==> config.mk <==
export PLATFORM = asap7
export DESIGN_NAME = memsoc_out_monitor
export DESIGN_NICKNAME = d
export VERILOG_FILES = /design/src/rtl/memsoc_out_monitor.sv
export SDC_FILE = /design/constraint.sdc
export NUM_CORES = 1
export LEC_CHECK = 0
export BUFFER_PORTS_ARGS = -buffer_cell BUFx3_ASAP7_75t_R
export CAP_MARGIN = 25
export CORE_AREA = 1 1 23.3 18
export CORNER = BC
export CTS_CLUSTER_DIAMETER = 8
export CTS_CLUSTER_SIZE = 28
export DETAILED_ROUTE_END_ITERATION = 10
export DIE_AREA = 0 0 24.3 19
export GPL_TIMING_DRIVEN = 0
export PLACE_DENSITY = 0.82
export SLEW_MARGIN = 20
export SYNTH_ARGS = -nofsm -noshare
export SYNTH_HDL_FRONTEND = slang
export SYNTH_SLANG_ARGS = --single-unit
==> constraint.sdc <==
# times in ps, capacitances in fF
create_clock -name wb_clk_i -period 500 [get_ports wb_clk_i]
set_clock_uncertainty 20 [all_clocks]
set_input_delay 0 -clock wb_clk_i [delete_from_list [all_inputs] [get_ports wb_clk_i]]
set_output_delay 0 -clock wb_clk_i [all_outputs]
set_load 1 [all_outputs]
==> src/rtl/memsoc_out_monitor.sv <==
// Debounced, timestamped event logger for the core OUT bus, read back by the host
// over a small Wishbone register window (STATUS, DATA, CTRL, CURRENT).
module memsoc_out_monitor #(
  parameter logic [31:0] BASE_ADDRESS  = 32'h3000_0100,
  parameter int unsigned FIFO_DEPTH    = 8,
  parameter int unsigned STABLE_CYCLES = 4
) (
  input  logic        wb_clk_i,
  input  logic        wb_rst_i,
  input  logic [9:0]  core_out,
  input  logic        wbs_stb_i,
  input  logic        wbs_cyc_i,
  input  logic        wbs_we_i,
  input  logic [3:0]  wbs_sel_i,
  input  logic [31:0] wbs_dat_i,
  input  logic [31:0] wbs_adr_i,
  output logic        wbs_ack_o,
  output logic [31:0] wbs_dat_o,
  output logic        irq
);

  localparam int unsigned PtrW      = (FIFO_DEPTH > 1) ? $clog2(FIFO_DEPTH) : 1;
  localparam logic [4:0]  DepthCnt  = 5'(FIFO_DEPTH);
  localparam logic [7:0]  StableMax = 8'(STABLE_CYCLES);

  logic [9:0]      sync1_q, sync2_q;
  logic [9:0]      cand_q, cand_d;
  logic [9:0]      cur_q, cur_d;
  logic [7:0]      cnt_q, cnt_d;
  logic            accept;
  logic [15:0]     ts_q;
  logic [PtrW-1:0] wr_ptr_q, wr_ptr_d, rd_ptr_q, rd_ptr_d;
  logic [4:0]      count_q, count_d;
  logic            ovf_q, ovf_d, en_q, en_d;
  logic            ack_q;
  logic [31:0]     dat_q, dat_d, rdata;
  logic [25:0]     mem_q [FIFO_DEPTH];

  logic       req, empty, full, pop, ctrl_wr, flush, clr_ovf, push_req, do_push;
  logic [1:0] reg_sel;
  logic       unused_bits;

  assign unused_bits = ^{wbs_dat_i[31:3], wbs_sel_i[3:1], wbs_adr_i[1:0]};

  // Bus decode; the !ack term keeps a held strobe from issuing a second access.
  assign req     = wbs_cyc_i & wbs_stb_i & ~ack_q
                 & (wbs_adr_i[31:4] == BASE_ADDRESS[31:4]);
  assign reg_sel = wbs_adr_i[3:2];
  assign empty   = (count_q == 5'd0);
  assign full    = (count_q == DepthCnt);
  assign pop     = req & ~wbs_we_i & (reg_sel == 2'd1) & ~empty;
  assign ctrl_wr = req & wbs_we_i & (reg_sel == 2'd2) & wbs_sel_i[0];
  assign flush   = ctrl_wr & wbs_dat_i[1];
  assign clr_ovf = ctrl_wr & wbs_dat_i[2];

  // Debounce: accept once the candidate has been seen STABLE_CYCLES times in a row.
  always_comb begin
    cand_d = cand_q;
    cnt_d  = cnt_q;
    cur_d  = cur_q;
    accept = 1'b0;
    if (sync2_q != cand_q) begin
      cand_d = sync2_q;
      cnt_d  = 8'd1;
    end else begin
      if (cnt_q != StableMax) cnt_d = cnt_q + 8'd1;
      accept = (cnt_d == StableMax) && (cand_q != cur_q);
    end
    if (accept) cur_d = cand_q;
  end

  assign push_req = accept & en_q;
  // A pop in the same cycle frees the slot, so a full FIFO can still take the push.
  assign do_push  = push_req & ~flush & (~full | pop);

  always_comb begin
    wr_ptr_d = wr_ptr_q;
    rd_ptr_d = rd_ptr_q;
    count_d  = count_q;
    ovf_d    = ovf_q;
    en_d     = en_q;
    if (ctrl_wr) en_d = wbs_dat_i[0];
    if (clr_ovf) ovf_d = 1'b0;
    if (flush) begin
      wr_ptr_d = '0;
      rd_ptr_d = '0;
      count_d  = 5'd0;
    end else begin
      if (do_push) wr_ptr_d = wr_ptr_q + PtrW'(1);
      if (pop)     rd_ptr_d = rd_ptr_q + PtrW'(1);
      if (do_push && !pop)      count_d = count_q + 5'd1;
      else if (pop && !do_push) count_d = count_q - 5'd1;
      if (push_req && full && !pop) ovf_d = 1'b1;
    end
  end

  always_comb begin
    rdata = 32'd0;
    unique case (reg_sel)
      2'd0: rdata = {20'd0, en_q, ovf_q, full, empty, 3'd0, count_q};
      2'd1: rdata = empty ? 32'd0
                          : {mem_q[rd_ptr_q][25:10], 6'd0, mem_q[rd_ptr_q][9:0]};
      2'd2: rdata = {31'd0, en_q};
      2'd3: rdata = {6'd0, sync2_q, 6'd0, cur_q};
      default: rdata = 32'd0;
    endcase
  end

  assign dat_d = (req & ~wbs_we_i) ? rdata : 32'd0;

  always_ff @(posedge wb_clk_i or posedge wb_rst_i) begin
    if (wb_rst_i) begin
      sync1_q  <= '0;
      sync2_q  <= '0;
      cand_q   <= '0;
      cnt_q    <= '0;
      cur_q    <= '0;
      ts_q     <= '0;
      wr_ptr_q <= '0;
      rd_ptr_q <= '0;
      count_q  <= '0;
      ovf_q    <= 1'b0;
      en_q     <= 1'b0;
      ack_q    <= 1'b0;
      dat_q    <= '0;
    end else begin
      sync1_q  <= core_out;
      sync2_q  <= sync1_q;
      cand_q   <= cand_d;
      cnt_q    <= cnt_d;
      cur_q    <= cur_d;
      if (en_q) ts_q <= ts_q + 16'd1;
      wr_ptr_q <= wr_ptr_d;
      rd_ptr_q <= rd_ptr_d;
      count_q  <= count_d;
      ovf_q    <= ovf_d;
      en_q     <= en_d;
      ack_q    <= req;
      dat_q    <= dat_d;
    end
  end

  // Storage needs no reset; only the pointers and count define validity.
  always_ff @(posedge wb_clk_i) begin
    if (do_push) mem_q[wr_ptr_q] <= {ts_q, cand_q};
  end

  assign wbs_ack_o = ack_q;
  assign wbs_dat_o = dat_q;
  assign irq       = en_q & ~empty;

endmodule

Word level (Yosys, flattened, before mapping)
Memories as Yosys holds them, arrays and structs flattened.
Index checks and enable logic that the tools add are counted.
Widths: inputs -> output; s select.
Storage, ports and cells
  register bits: 110
  bits in writable memories: 208
  input bits: 83
  output and inout port bits: 34
  logic and storage cells: 81
  memories kept: 1
Memories
  mem_q: words 8, bits a word 26, read ports 1, clocked after Yosys merged registers in 0, write ports 1, RTL line 37  | logic [25:0] mem_q [FIFO_DEPTH];
Operators by class
  $add $sub $neg: 6
  equal/unequal tests: 9
  mux-type cells: 19
  bitwise logic cells: 21
  reduce and logical (&&, ||, !) cells: 12
Operator list (number)
  $pmux 32 s4: 1
  $mux 32: 2
  $eq 28x26->1 const B: 1
  $mux 8: 3
  $ne 10x10->1: 2
  $add 16x1->16 const B: 1
  $and 1x1->1: 15
  $mux 5: 3
  $mux 3: 4
  $add 8x1->8 const B: 1
  $eq 8x3->1 const B: 1
  $ne 8x3->1 const B: 1
  $add 3x1->3 const B: 2
  $mux 1: 6
  $add 5x1->5 const B: 1
  $eq 5x4->1 const B: 1
  $logic_and 1x1->1: 5
  $logic_not 5->1: 1
  $not 1->1: 5
  $sub 5x1->5 const B: 1
  $eq 2x2->1 const B: 2
  $reduce_bool 2->1: 2
  $reduce_bool 3->1: 1
  $eq 2x1->1 const B: 1
  other kinds (3): 4

Logic depth before layout (Yosys ltp)
Gate-level depths: netlist of the first run.
  depth in word-level cells: 15
  gate-level depth with buffers: 14
  depth with buffers taken out: 13

Worst setup path before layout of the first run
Ideal clock, no wire load.
  path kind: reg-to-reg
  start point: register cnt_q[1]
  end point: register count_q[2]
  library setup time: 14.7 ps
  data arrival time: 325.2 ps
  required time: 465.3 ps
  path slack: 140.1 ps
  cell stages (with the launch flop): 14
  path buffers: 1
  cells stage by stage: DFFASRHQNx1 BUFx3 OR4x2 OR3x1 AO21x1 OR4x1 OR3x1 NOR2x1 INVx1 FAx1 FAx1 INVx1 AOI21x1 OA21x2
On the way
  cells in the longest elaborated chain, start to end: 12
Ends and longest elaborated chain
  start: declaration: RTL line 29  | logic [7:0] cnt_q, cnt_d;
  start signal: assignment: RTL line 130  | cnt_q <= cnt_d;
  $add 8x1->8 or $ne 8x3->1 (tied branches): RTL line 66  | if (cnt_q != StableMax) cnt_d = cnt_q + 8'd1;
  $mux 8 (*): RTL line 66
  $mux 8 (*): RTL line 62  | if (sync2_q != cand_q) begin
  $eq 8x3->1 (*): RTL line 67  | accept = (cnt_d == StableMax) && (cand_q != cur_q);
  $logic_and 1x1->1 (*): RTL line 67
  $mux 1 (*): RTL line 62
  $and 1x1->1 (*): RTL line 72  | assign push_req = accept & en_q;
  $and 1x1->1 (*) (2 in series): RTL line 74  | assign do_push = push_req & ~flush & (~full | pop);
  $logic_and 1x1->1 or $logic_not 1->1 (tied branches): RTL line 91, 92
  $mux 5 or $logic_and 1x1->1 (tied branches): RTL line 91, 92
  $mux 5 or $reduce_bool 3->1 (tied branches)
  end signal: assignment: RTL line 135  | count_q <= count_d;
  end: declaration: RTL line 33  | logic [4:0] count_q, count_d;
Every way passes the cells marked *; elsewhere a longest branch is shown, timed or not. The select of a mux whose other input is x is not followed.
A chain may end at the register's enable or synchronous reset.

Worst setup path after layout of the first run
  start point: register ack_q (netlist: wbs_ack_o)
  end point: register count_q[3]
On the way
  cells in the longest elaborated chain, start to end: 13
Ends and longest elaborated chain
  start: declaration: RTL line 35  | logic ack_q;
  start signal: assignment: RTL line 138  | ack_q <= req;
  $not 1->1 (*): RTL line 46  | assign req = wbs_cyc_i & wbs_stb_i & ~ack_q
  $and 1x1->1 (*): RTL line 46
  $and 1x1->1 (*): RTL line 47  | & (wbs_adr_i[31:4] == BASE_ADDRESS[31:4]);
  $and 1x1->1 (3 in series): RTL line 52  | assign ctrl_wr = req & wbs_we_i & (reg_sel == 2'd2) & wbs_sel_i[0];
  $and 1x1->1: RTL line 53  | assign flush = ctrl_wr & wbs_dat_i[1];
  $not 1->1: RTL line 74
  $and 1x1->1 (2 in series): RTL line 74
  $logic_and 1x1->1 or $logic_not 1->1 (tied branches): RTL line 91, 92
  $mux 5 or $logic_and 1x1->1 (tied branches): RTL line 91, 92
  $mux 5 or $reduce_bool 3->1 (tied branches)
Every way passes the cells marked *; elsewhere a longest branch is shown, timed or not.

==> results of run 1 <==
Yosys cell counts (20+ instances only):
library cell  instances
OA21x2              191
AOI21x1             155
OR3x1               104
INVx1               204
AND2x2               69
OA211x2             108
NAND2x1             145
AND3x1               20
DFFASRHQNx1         106
BUFx2               117
DFFHQNx1            208
XNOR2x2              25
cells in the final DEF (no fill, tap or decap), types with 3 or more instances in the layout:
cell type,instances
AND2x2,69
AND3x1,20
AND4x1,9
AND5x1,6
AO21x1,9
AO221x1,4
AO22x1,6
AO32x1,7
AO33x2,13
AOI21x1,155
BUFx16f,15
BUFx2,265
BUFx3,89
BUFx4f,6
BUFx6f,8
BUFx8,3
DFFASRHQNx1,106
DFFHQNx1,208
INVx1,203
INVx3,5
NAND2x1,145
NAND3x1,4
NOR2x1,13
NOR3x1,4
OA211x2,108
OA21x2,191
OAI21x1,10
OR2x2,6
OR3x1,104
OR4x1,12
OR5x1,9
TIEHIx1,106
TIELOx1,4
XNOR2x2,25
XOR2x2,13
cells by family after synthesis:
kind of cell,count (synthesis)
flops,314
simple gates,403
xor+xnor,38
fa+ha+maj,2
compound gates,505
other cells,2
buf+inv,345
report_power, final:
| part | internal (mW) | total [mW] | switching [mW] | leakage [nW] |
|---|---|---|---|---|
| sequential | 0.829 | 0.831 | 0.00233 | 39.3 |
| combinational | 0.0417 | 0.0862 | 0.0445 | 125 |
| clock | 0.321 | 0.670 | 0.349 | 6.11 |
| total | 1.19 | 1.59 | 0.396 | 170 |
timing repair:
item / in CTS / in global routing
endpoints found under the hold margin: 170 / 0
setup endpoints to repair: 0 / 0
hold buffers: 146 / 0
area by class of cell:
| class | count | area (um2) | area share [%] |
|---|---|---|---|
| Sequential cell | 314 | 101 | 39.7 |
| Multi-Input combinational cell | 948 | 99.9 | 39.3 |
| Timing Repair Buffer | 225 | 18.0 | 7.09 |
| Buffer | 141 | 11.2 | 4.41 |
| Inverter | 204 | 8.95 | 3.52 |
| Clock buffer | 21 | 5.51 | 2.17 |
| Tie cell | 110 | 4.81 | 1.89 |
| Tap cell | 124 | 3.62 | 1.42 |
| Clock inverter | 7 | 1.37 | 0.539 |
worst max-delay path: cells and delay by family, from the launching register on:
family	cells	cell delay, ps
AOI/OAI and AO/OA	2	37
adders and majority gates	2	61
buffers and inverters	6	99
DFF	1	42
and+or+nand+nor	6	135
per-stage QoR:
step / worst slack (ps) / hold slack [ps]
after floorplan: 140 / -30.0
after global placement: 120 / -19.8
after detailed placement: 114 / -19.8
after CTS: 97.8 / 1.70
after global routing: 77.8 / 3.83
final: 88.0 / 5.67
sequential cells by signal, indices dropped and copies added (netlist names):
name / count
count_q: 5
cand_q: 10
mem_q: 208
rd_ptr_q: 3
cnt_q: 8
wr_ptr_q: 3
ts_q: 16
sync2_q: 10
en_q: 1
wbs_ack_o: 1
ovf_q: 1
sync1_q: 10
cur_q: 10
wbs_dat_o: 28
layer usage:
metal  global-route usage [%]  up-vias  routed length [um]
M1                          -     5979                   -
M2                       35.5     9106                1940
M3                       27.9     1512                2580
M4                       5.56      145                 979
M5                       2.42        4                 150
M6                          0        2                   0
M7                          0        -                   2
worst paths after layout:
check	from	end	slack [ps]	cells after the start
max	wbs_ack_o	count_q[3]	88	16
min	core_out[6]	sync1_q[6]	6	9
max reg2reg	wbs_ack_o	count_q[3]	88	16
min reg2reg	sync1_q[5]	sync2_q[5]	13	1
max in group asynchronous	wb_rst_i	wbs_dat_o[31]	366	9
min in group asynchronous	wb_rst_i	wbs_ack_o	10	8
==> flow_metrics.env, run 1 <==
export IMPL_drive_gt1_share_pct=41.7
export IMPL_place_inst=1920
export IMPL_synth_async_sr_flop_share_pct=33.8
export IMPL_ant_nets=0
export IMPL_ioPinCount=117
export IMPL_postPlaceCellArea_um2=237
export IMPL_cp_end_kind="flip-flop"
export IMPL_port_buffer_count=77
export IMPL_design_area_um2=254
export IMPL_start_kind="flip-flop"
export IMPL_cts_made_buffers=16
export IMPL_drv_slew=0
export IMPL_max_stage_delay_ps=42
export IMPL_die_area_um2=462
export IMPL_ctsResizeCount=0
export IMPL_arrival_ps=445
export IMPL_drtIter0Drc=438
export IMPL_synthXorXnorAreaFrac_pct=2.76
export IMPL_synthTopCellsByArea="DFFHQNx1 (27%), DFFASRHQNx1 (18%), OA21x2 (8.8%)"
export IMPL_ys_warn_count=1
export IMPL_maxCapViolCount=0
export IMPL_cts_tree="built"
export IMPL_fin_cells=2094
export IMPL_grt_setup_unrepaired="false"
export IMPL_power_total_mw=1.59
export IMPL_synth_compound_area_share_pct=25.6
export IMPL_grtUsageTotal_pct=14.5
export IMPL_ir_drop_uv=3520
export IMPL_outcome="completed"
export IMPL_grt_max_degree=41
export IMPL_synth_simple_gate_area_share_pct=16.7
export IMPL_htree_levels=1
export IMPL_relSlewSlack_pct=53.9
export IMPL_syn_inst=1609
export IMPL_synth_sequential_area_ratio_pct=45.6
export IMPL_finalCriticalPeriod_ps=412
export IMPL_cp_slowest_cell="DFFASRHQNx1"
export IMPL_clockBufferDepth=3
export IMPL_drt_pass1_iterations=5
export IMPL_synth_comb_area_leader="compound AO/OA/AOI/OAI gates"
export IMPL_synth_cell_type_count=36
export IMPL_nets=2045
export IMPL_vias=16700
export IMPL_wl_per_cell_um=2.70
export IMPL_vias_per_cell=8.00
export IMPL_synth_top_area_share_pct=27.5
export IMPL_min_path_type="input port to flip-flop"
export IMPL_mappedNetlistArea_um2=221
export IMPL_die_h_um=19
export IMPL_grt_ovfl_total=0
export IMPL_drt_total_wl_um=5650
export IMPL_critPathMaxFanout=10
export IMPL_drc=0
export IMPL_antenna_cells=0
export IMPL_cts_root_buf="BUFx8"
export IMPL_cts_setup_buffers=0
export IMPL_syn_avg_cell_area_um2=0.137
export IMPL_ys_seq_elements=314
export IMPL_grt_pass1_vias=14800
export IMPL_setup_viol=0
export IMPL_postLayoutCoreUtil_pct=68.3
export IMPL_grt_pass1_wl_um=8360
export IMPL_place_congestion=0.621
export IMPL_rows=62
export IMPL_crit_type="flip-flop to flip-flop"
export IMPL_power_leakage_nw=170
export IMPL_powerDensity_nw_per_um2=6240
export IMPL_final_hold_violation_count=0
export IMPL_coreArea_um2=372
export IMPL_worstMarginPinSlew_ps=148
export IMPL_fin_crit_sh_pct=82.4
export IMPL_clk_pin_slew_ps=20
export IMPL_cts_sinks=314
export IMPL_clock_latency_ps=70
export IMPL_crit_chain="INVx1 > OR5x1 > NOR3x1 > BUFx2 > BUFx2 > AND4x1 > BUFx2 > OR3x1 > NOR2x1 > INVx1 > FAx1 > FAx1 > INVx1 > OR4x1 > OA211x2 > AOI211x1"
export IMPL_required_ps=533
export IMPL_dp_hpwl_um=3900
export IMPL_fmax_mhz=2430
export IMPL_synth_adder_area_share_pct=0.185
export IMPL_setup_tns_ps=0
export IMPL_ys_flop_type="DFFHQNx1"
export IMPL_die_w_um=24.3
export IMPL_yosysTopAreaCell="DFFHQNx1"
export IMPL_nFillCells=1717
export IMPL_syn_to_final_growth_pct=15.1
export IMPL_floorplan_initialDensity_pct=59.3
(Power assumes the default switching activity.)
==> run 2: changes to the inputs <==
Settings changed: ABC_AREA from default to 1, CORE_AREA 1 1 23.3 18 to 1 1 24.6 18.9, DIE_AREA 0 0 24.3 19 to 0 0 25.6 19.9, PLACE_DENSITY 0.82 to 0.8.
Clock period 500 ps to 350 ps, I/O delays scaled along.
==> run 2 against run 1 <==
Net effect:
- the flow now finishes with violations (setup timing)
- critical path depth is 3 higher
- maximum frequency rose by 13%
- non-clock buffer count rose by 31
- highest routed layer unchanged
- register-to-register slack got worse by 100 ps
==> flow_metrics.env, run 2 <==
export IMPL_outcome="finished, violations left"
export IMPL_violations="setup timing"
export IMPL_ir_drop_uv=5780
export IMPL_synthXorXnorAreaFrac_pct=2.95
export IMPL_cp_end_kind="flip-flop"
export IMPL_synth_cell_type_count=39
export IMPL_mappedNetlistArea_um2=226
export IMPL_cts_root_buf="BUFx8"
export IMPL_drt_pass1_iterations=4
export IMPL_start_kind="flip-flop"
export IMPL_worstMarginPinSlew_ps=129
export IMPL_vias=16200
export IMPL_grt_ovfl_total=0
export IMPL_largest_reg_flops=208
export IMPL_clockBufferDepth=3
export IMPL_setup_tns_ps=-29.4
export IMPL_regMostFlops="mem_q"
export IMPL_nets=2219
export IMPL_holdWs_ps=0.164
export IMPL_power_total_mw=2.27
export IMPL_preCtsSetupSlack_ps=-47.9
export IMPL_synth_sequential_area_ratio_pct=44.6
export IMPL_synth_top_area_share_pct=26.8
export IMPL_antenna_cells=0
export IMPL_grt_max_degree=49
export IMPL_wl_per_cell_um=2.22
export IMPL_vias_per_cell=7.10
export IMPL_postLayoutCoreUtil_pct=63.0
export IMPL_top_usage_layer="M2"
export IMPL_drive_gt1_share_pct=31.6
export IMPL_powerDensity_nw_per_um2=8590
export IMPL_design_area_um2=264
export IMPL_grtUsageTotal_pct=12.0
export IMPL_coreArea_um2=420
export IMPL_clock_latency_ps=70
export IMPL_place_congestion=0.578
export IMPL_synth_comb_area_leader="compound AO/OA/AOI/OAI gates"
export IMPL_cts_sinks=314
export IMPL_grt_pass1_wl_um=7750
export IMPL_die_h_um=19.9
export IMPL_synth_simple_gate_area_share_pct=18.5
export IMPL_rows=66
export IMPL_critPathMaxFanout=4
export IMPL_grt_util_m2_pct=29.9
export IMPL_synth_most_common_cell="INVx1"
export IMPL_required_ps=383
export IMPL_clk_pin_slew_ps=16
export IMPL_ys_warn_count=1
export IMPL_ys_seq_elements=314
export IMPL_min_path_type="input port to asynchronous set/reset pin"
export IMPL_drc=0
export IMPL_place_inst=2047
export IMPL_fmax_mhz=2730
export IMPL_dp_hpwl_um=3510
export IMPL_drt_total_wl_um=5050
export IMPL_relSlewSlack_pct=59.7
export IMPL_power_leakage_nw=174
export IMPL_fin_cells=2276
export IMPL_crit_type="flip-flop to flip-flop"
export IMPL_fin_crit_sh_pct=105
export IMPL_die_w_um=25.6
export IMPL_postPlaceCellArea_um2=242
export IMPL_maxCapViolCount=0
export IMPL_die_area_um2=509
export IMPL_port_buffer_count=78
export IMPL_layout_commonest_cell="INVx1"
export IMPL_cts_tree="built"
export IMPL_ys_flop_type="DFFHQNx1"
export IMPL_mostFrequentLayoutCells="INVx1 (276), BUFx2 (240), DFFHQNx1 (208)"
export IMPL_drv_slew=0
export IMPL_syn_to_final_growth_pct=16.9
export IMPL_grt_setup_unrepaired="true"
export IMPL_finalCriticalPeriod_ps=366
export IMPL_yosysTopAreaCell="DFFHQNx1"
export IMPL_timing_final_ws_setup_ps=-15.9
export IMPL_synth_compound_area_share_pct=23.7
export IMPL_synthTopCellsByArea="DFFHQNx1 (27%), DFFASRHQNx1 (18%), AO21x1 (7.5%)"
export IMPL_drtIter0Drc=272
export IMPL_syn_avg_cell_area_um2=0.131
export IMPL_synth_common_cells="INVx1 (279), DFFHQNx1 (208), AO21x1 (195)"
export IMPL_grt_use_m4_pct=2.91
export IMPL_htree_levels=1
export IMPL_arrival_ps=399
export IMPL_grt_pass1_vias=14900
export IMPL_ant_nets=0
export IMPL_cts_made_buffers=16
export IMPL_syn_inst=1727
export IMPL_synth_adder_area_share_pct=0.180
export IMPL_final_hold_violation_count=0
export IMPL_floorplan_initialDensity_pct=53.9
export IMPL_synth_async_sr_flop_share_pct=33.8
export IMPL_gr_usage_m3_pct=24.1
export IMPL_setup_viol=2
export IMPL_ioPinCount=117
run 2: cell count changes after synthesis, moves of 19 or more:
cell,before,now
AO21x1,9,195
NOR2x1,13,187
AOI21x1,155,48
OA211x2,108,13
OR3x1,104,19
OAI21x1,10,88
INVx1,204,279
AND2x2,69,15
BUFx2,117,72
OA21x2,191,162
XNOR2x2,25,6
run 2: final cells by class:
cell class                      instances  area, um2
Tie cell                              110       4.81
Tap cell                              132       3.85
Sequential cell                       314        101
Inverter                              286       12.7
Clock inverter                          5       1.06
Fill cell                            1950        155
Clock buffer                           23       5.53
Timing Repair Buffer                  281       22.6
Multi-Input combinational cell       1009        103
Buffer                                116       10.4
run 2: routing by layer:
layer	routed length [um]	vias up	share of wire, %
M7	2	-	0.040
M6	3	2	0.059
M5	124	8	2.5
M2	1880	8770	37
M4	646	129	13
M1	-	6133	-
M3	2390	1124	47
run 2: cell families after synthesis:
| group | Yosys count |
|---|---|
| AO/OA/AOI/OAI | 523 |
| XOR/XNOR | 41 |
| adder cells (fa/ha/maj) | 2 |
| buffers and inverters | 402 |
| flip-flops | 314 |
| other | 2 |
| AND/OR/NAND/NOR | 443 |
run 2: what timing repair did:
| item | in CTS | in global routing |
|---|---|---|
| setup buffers | 22 | 14 |
| pin swaps | 17 | 14 |
| hold endpoints to repair | 158 | 0 |
| endpoints found under the setup margin | 54 | 140 |
| resized for setup | 9 | 2 |
| hold buffers | 165 | 0 |
run 2: worst max-delay path: stages (launching register included):
cell	delay, ps
DFFASRHQNx1	52
NAND3x1	10
BUFx2	18
NOR3x1	10
NAND2x1	11
NOR2x1	17
NAND2x1	16
OAI21x1	23
NOR3x2	20
NAND2x2	16
NOR2x2	10
INVx2	10
FAx1	23
BUFx3	22
INVx2	5
AND3x1	22
INVx1	10
NAND3x1	13
AOI21x1	10
NOR3x1	8
run 2: worst paths after layout:
kind	startpoint	end	slack [ps]	cells after the start
max in group asynchronous	wb_rst_i	wr_ptr_q[1]	204	10
worst max register to register	wbs_ack_o	count_q[4]	-16	19
min in group wb_clk_i	wbs_adr_i[2]	wbs_dat_o[8]	4	7
worst max-delay path	wbs_ack_o	count_q[4]	-16	19
worst min register to register	sync1_q[4]	sync2_q[4]	11	1
worst min-delay path	wb_rst_i	sync2_q[1]	0.2	8
run 2: power by group:
group	internal [mW]	switching [mW]	total [mW]
sequential	1.18	0.00457	1.18
clock	0.451	0.493	0.944
combinational	0.0688	0.0741	0.143
==> run 3: changes to the inputs <==
--- a/config.mk
+++ b/config.mk
@@ -18,3 +18,2 @@
 export PLACE_DENSITY = 0.8
-export SLEW_MARGIN = 20
 export SYNTH_ARGS = -nofsm -noshare
==> constraint.sdc (replaced) <==
# times in ps, capacitances in fF
create_clock -name wb_clk_i -period 350 [get_ports wb_clk_i]
set_clock_uncertainty 20 [all_clocks]
set_input_delay 87.5 -clock wb_clk_i [delete_from_list [all_inputs] [get_ports wb_clk_i]]
set_output_delay 87.5 -clock wb_clk_i [all_outputs]
set_load 1 [all_outputs]
==> run 3 against run 2 <==
Net effect:
- the flow still finishes with violations (setup timing)
- final area fell by 3.8%
- combinational power decreased by 22%
- sequential share of layout area is 1.5 points higher
- register-to-register slack improved by 13 ps
- die area unchanged
- hold slack better by 10 ps
- via count fell by 4.8%
- sequential cell count unchanged
- clock-buffer cell count unchanged
- critical path type unchanged
- largest cell class unchanged
==> flow_metrics.env, run 3 (synthesis gave the netlist of run 2 again) <==
export IMPL_r2r_cells=15
export IMPL_coreArea_um2=420
export IMPL_cts_sinks=314
export IMPL_place_congestion=0.568
export IMPL_drc=0
export IMPL_fmax_mhz=2840
export IMPL_grtUsageTotal_pct=11.1
export IMPL_grt_pass1_vias=13600
export IMPL_cp_end_kind="flip-flop"
export IMPL_drv_slew=0
export IMPL_drt_total_wl_um=4680
export IMPL_wl_per_cell_um=2.20
export IMPL_critPathMaxFanout=4
export IMPL_preCtsSetupSlack_ps=-76.1
export IMPL_grt_pass1_wl_um=7180
export IMPL_die_h_um=19.9
export IMPL_setup_viol=1
export IMPL_powerDensity_nw_per_um2=8940
export IMPL_ir_drop_uv=4330
export IMPL_ioPinCount=117
export IMPL_hold_depth=1
export IMPL_largest_reg_flops=208
export IMPL_drtIter0Drc=282
export IMPL_final_hold_violation_count=0
export IMPL_port_buffer_count=78
export IMPL_violations="setup timing"
export IMPL_timing_final_ws_setup_ps=-2.61
export IMPL_clockBufferDepth=3
export IMPL_syn_to_final_growth_pct=12.5
export IMPL_grt_max_degree=40
export IMPL_nets=2068
export IMPL_die_area_um2=509
export IMPL_power_leakage_nw=168
export IMPL_layout_commonest_cell="INVx1"
export IMPL_rows=66
export IMPL_required_ps=380
export IMPL_antenna_cells=0
export IMPL_fin_crit_sh_pct=101
export IMPL_maxCapViolCount=0
export IMPL_floorplan_initialDensity_pct=53.9
export IMPL_mostFrequentLayoutCells="INVx1 (277), DFFHQNx1 (208), AO21x1 (195)"
export IMPL_relSlewSlack_pct=59.4
export IMPL_die_w_um=25.6
export IMPL_nFillCells=2057
export IMPL_worstMarginPinSlew_ps=130
export IMPL_ant_nets=0
export IMPL_clock_latency_ps=66
export IMPL_finalCriticalPeriod_ps=353
export IMPL_holdWs_ps=10.6
export IMPL_regMostFlops="mem_q"
export IMPL_min_path_type="flip-flop to flip-flop"
export IMPL_vias_per_cell=7.24
export IMPL_clk_pin_slew_ps=13
export IMPL_cts_root_buf="BUFx8"
export IMPL_start_kind="flip-flop"
export IMPL_drt_pass1_iterations=4
export IMPL_arrival_ps=383
export IMPL_grt_ovfl_total=0
export IMPL_cts_tree="built"
export IMPL_htree_levels=1
export IMPL_drive_gt1_share_pct=26.5
export IMPL_cts_made_buffers=17
export IMPL_outcome="finished, violations left"
export IMPL_crit_type="flip-flop to flip-flop"
export IMPL_dp_hpwl_um=3510
export IMPL_grt_setup_unrepaired="true"
export IMPL_vias=15400
run 3: layer usage:
layer | wire [um] | track usage, % | share of wire, %
M4 | 553 | 2.36 | 12
M2 | 1860 | 29.0 | 40
M6 | 0 | 0 | 0
M5 | 91 | 1.15 | 1.9
M7 | 0 | 0 | 0
M3 | 2180 | 21.8 | 47
run 3: through the flow:
step | power, mW | cells | util, % | cell area, um2 | TNS, ps
3_5_place_dp | 1.33 | 2047 | 57.8 | 242 | -4916
6_report | 2.27 | 2125 | 60.6 | 254 | -2.61
2_1_floorplan | 1.29 | 1835 | - | 231 | -80.5
4_1_cts | 2.28 | 2108 | 60.2 | 253 | -9.35
3_3_place_gp | 1.32 | 2045 | 57.6 | 242 | -6426
5_1_grt | 2.31 | 2125 | 60.6 | 254 | -15.8
run 3: cell type report:
class | instances | area (um2) | area share, %
multi-input combinational | 1009 | 103 | 40.4
sequential | 314 | 101 | 39.6
inverter | 286 | 12.7 | 4.98
timing repair buffer | 129 | 11.7 | 4.60
buffer | 116 | 10.6 | 4.17
clock buffer | 23 | 5.86 | 2.30
tie | 110 | 4.81 | 1.89
tap | 132 | 3.85 | 1.51
clock inverter | 6 | 1.30 | 0.510
run 3: critical path, stage by stage, from the launching register on:
cell	delay, ps
DFFASRHQNx1	49
NOR2x2	16
NAND3x2	16
NOR3x1	16
NAND2x1	12
XNOR2x2	33
NAND2x2	16
NOR3x2	15
NAND2x2	15
NOR2x2	10
INVx2	10
FAx1	23
FAx1	26
XOR2x2	30
XOR2x2	20
OAI21x1	9
run 3: final timing paths:
| check | from | end | slack [ps] |
|---|---|---|---|
| min in group asynchronous | wb_rst_i | sync2_q[4] | 25 |
| max in group asynchronous | wb_rst_i | wbs_dat_o[28] | 201 |
| worst min-delay path | sync1_q[9] | sync2_q[9] | 11 |
| worst min register to register | sync1_q[9] | sync2_q[9] | 11 |
| worst max-delay path | cnt_q[1] | count_q[3] | -3 |
| worst max register to register | cnt_q[1] | count_q[3] | -3 |
run 3: power by group:
| part | internal (mW) | switching, mW |
|---|---|---|
| clock | 0.482 | 0.496 |
| sequential | 1.18 | 0.00441 |
| combinational | 0.0470 | 0.0647 |
| total | 1.71 | 0.566 |
run 3: what timing repair did:
action                                  in CTS  in global routing
endpoints found under the setup margin      24                 79
hold buffers                                10                  0
hold endpoints to repair                    10                  0
gates cloned                                 0                  1
resized for setup                           10                 11
pin swaps                                   10                 12
setup buffers                               22                 17
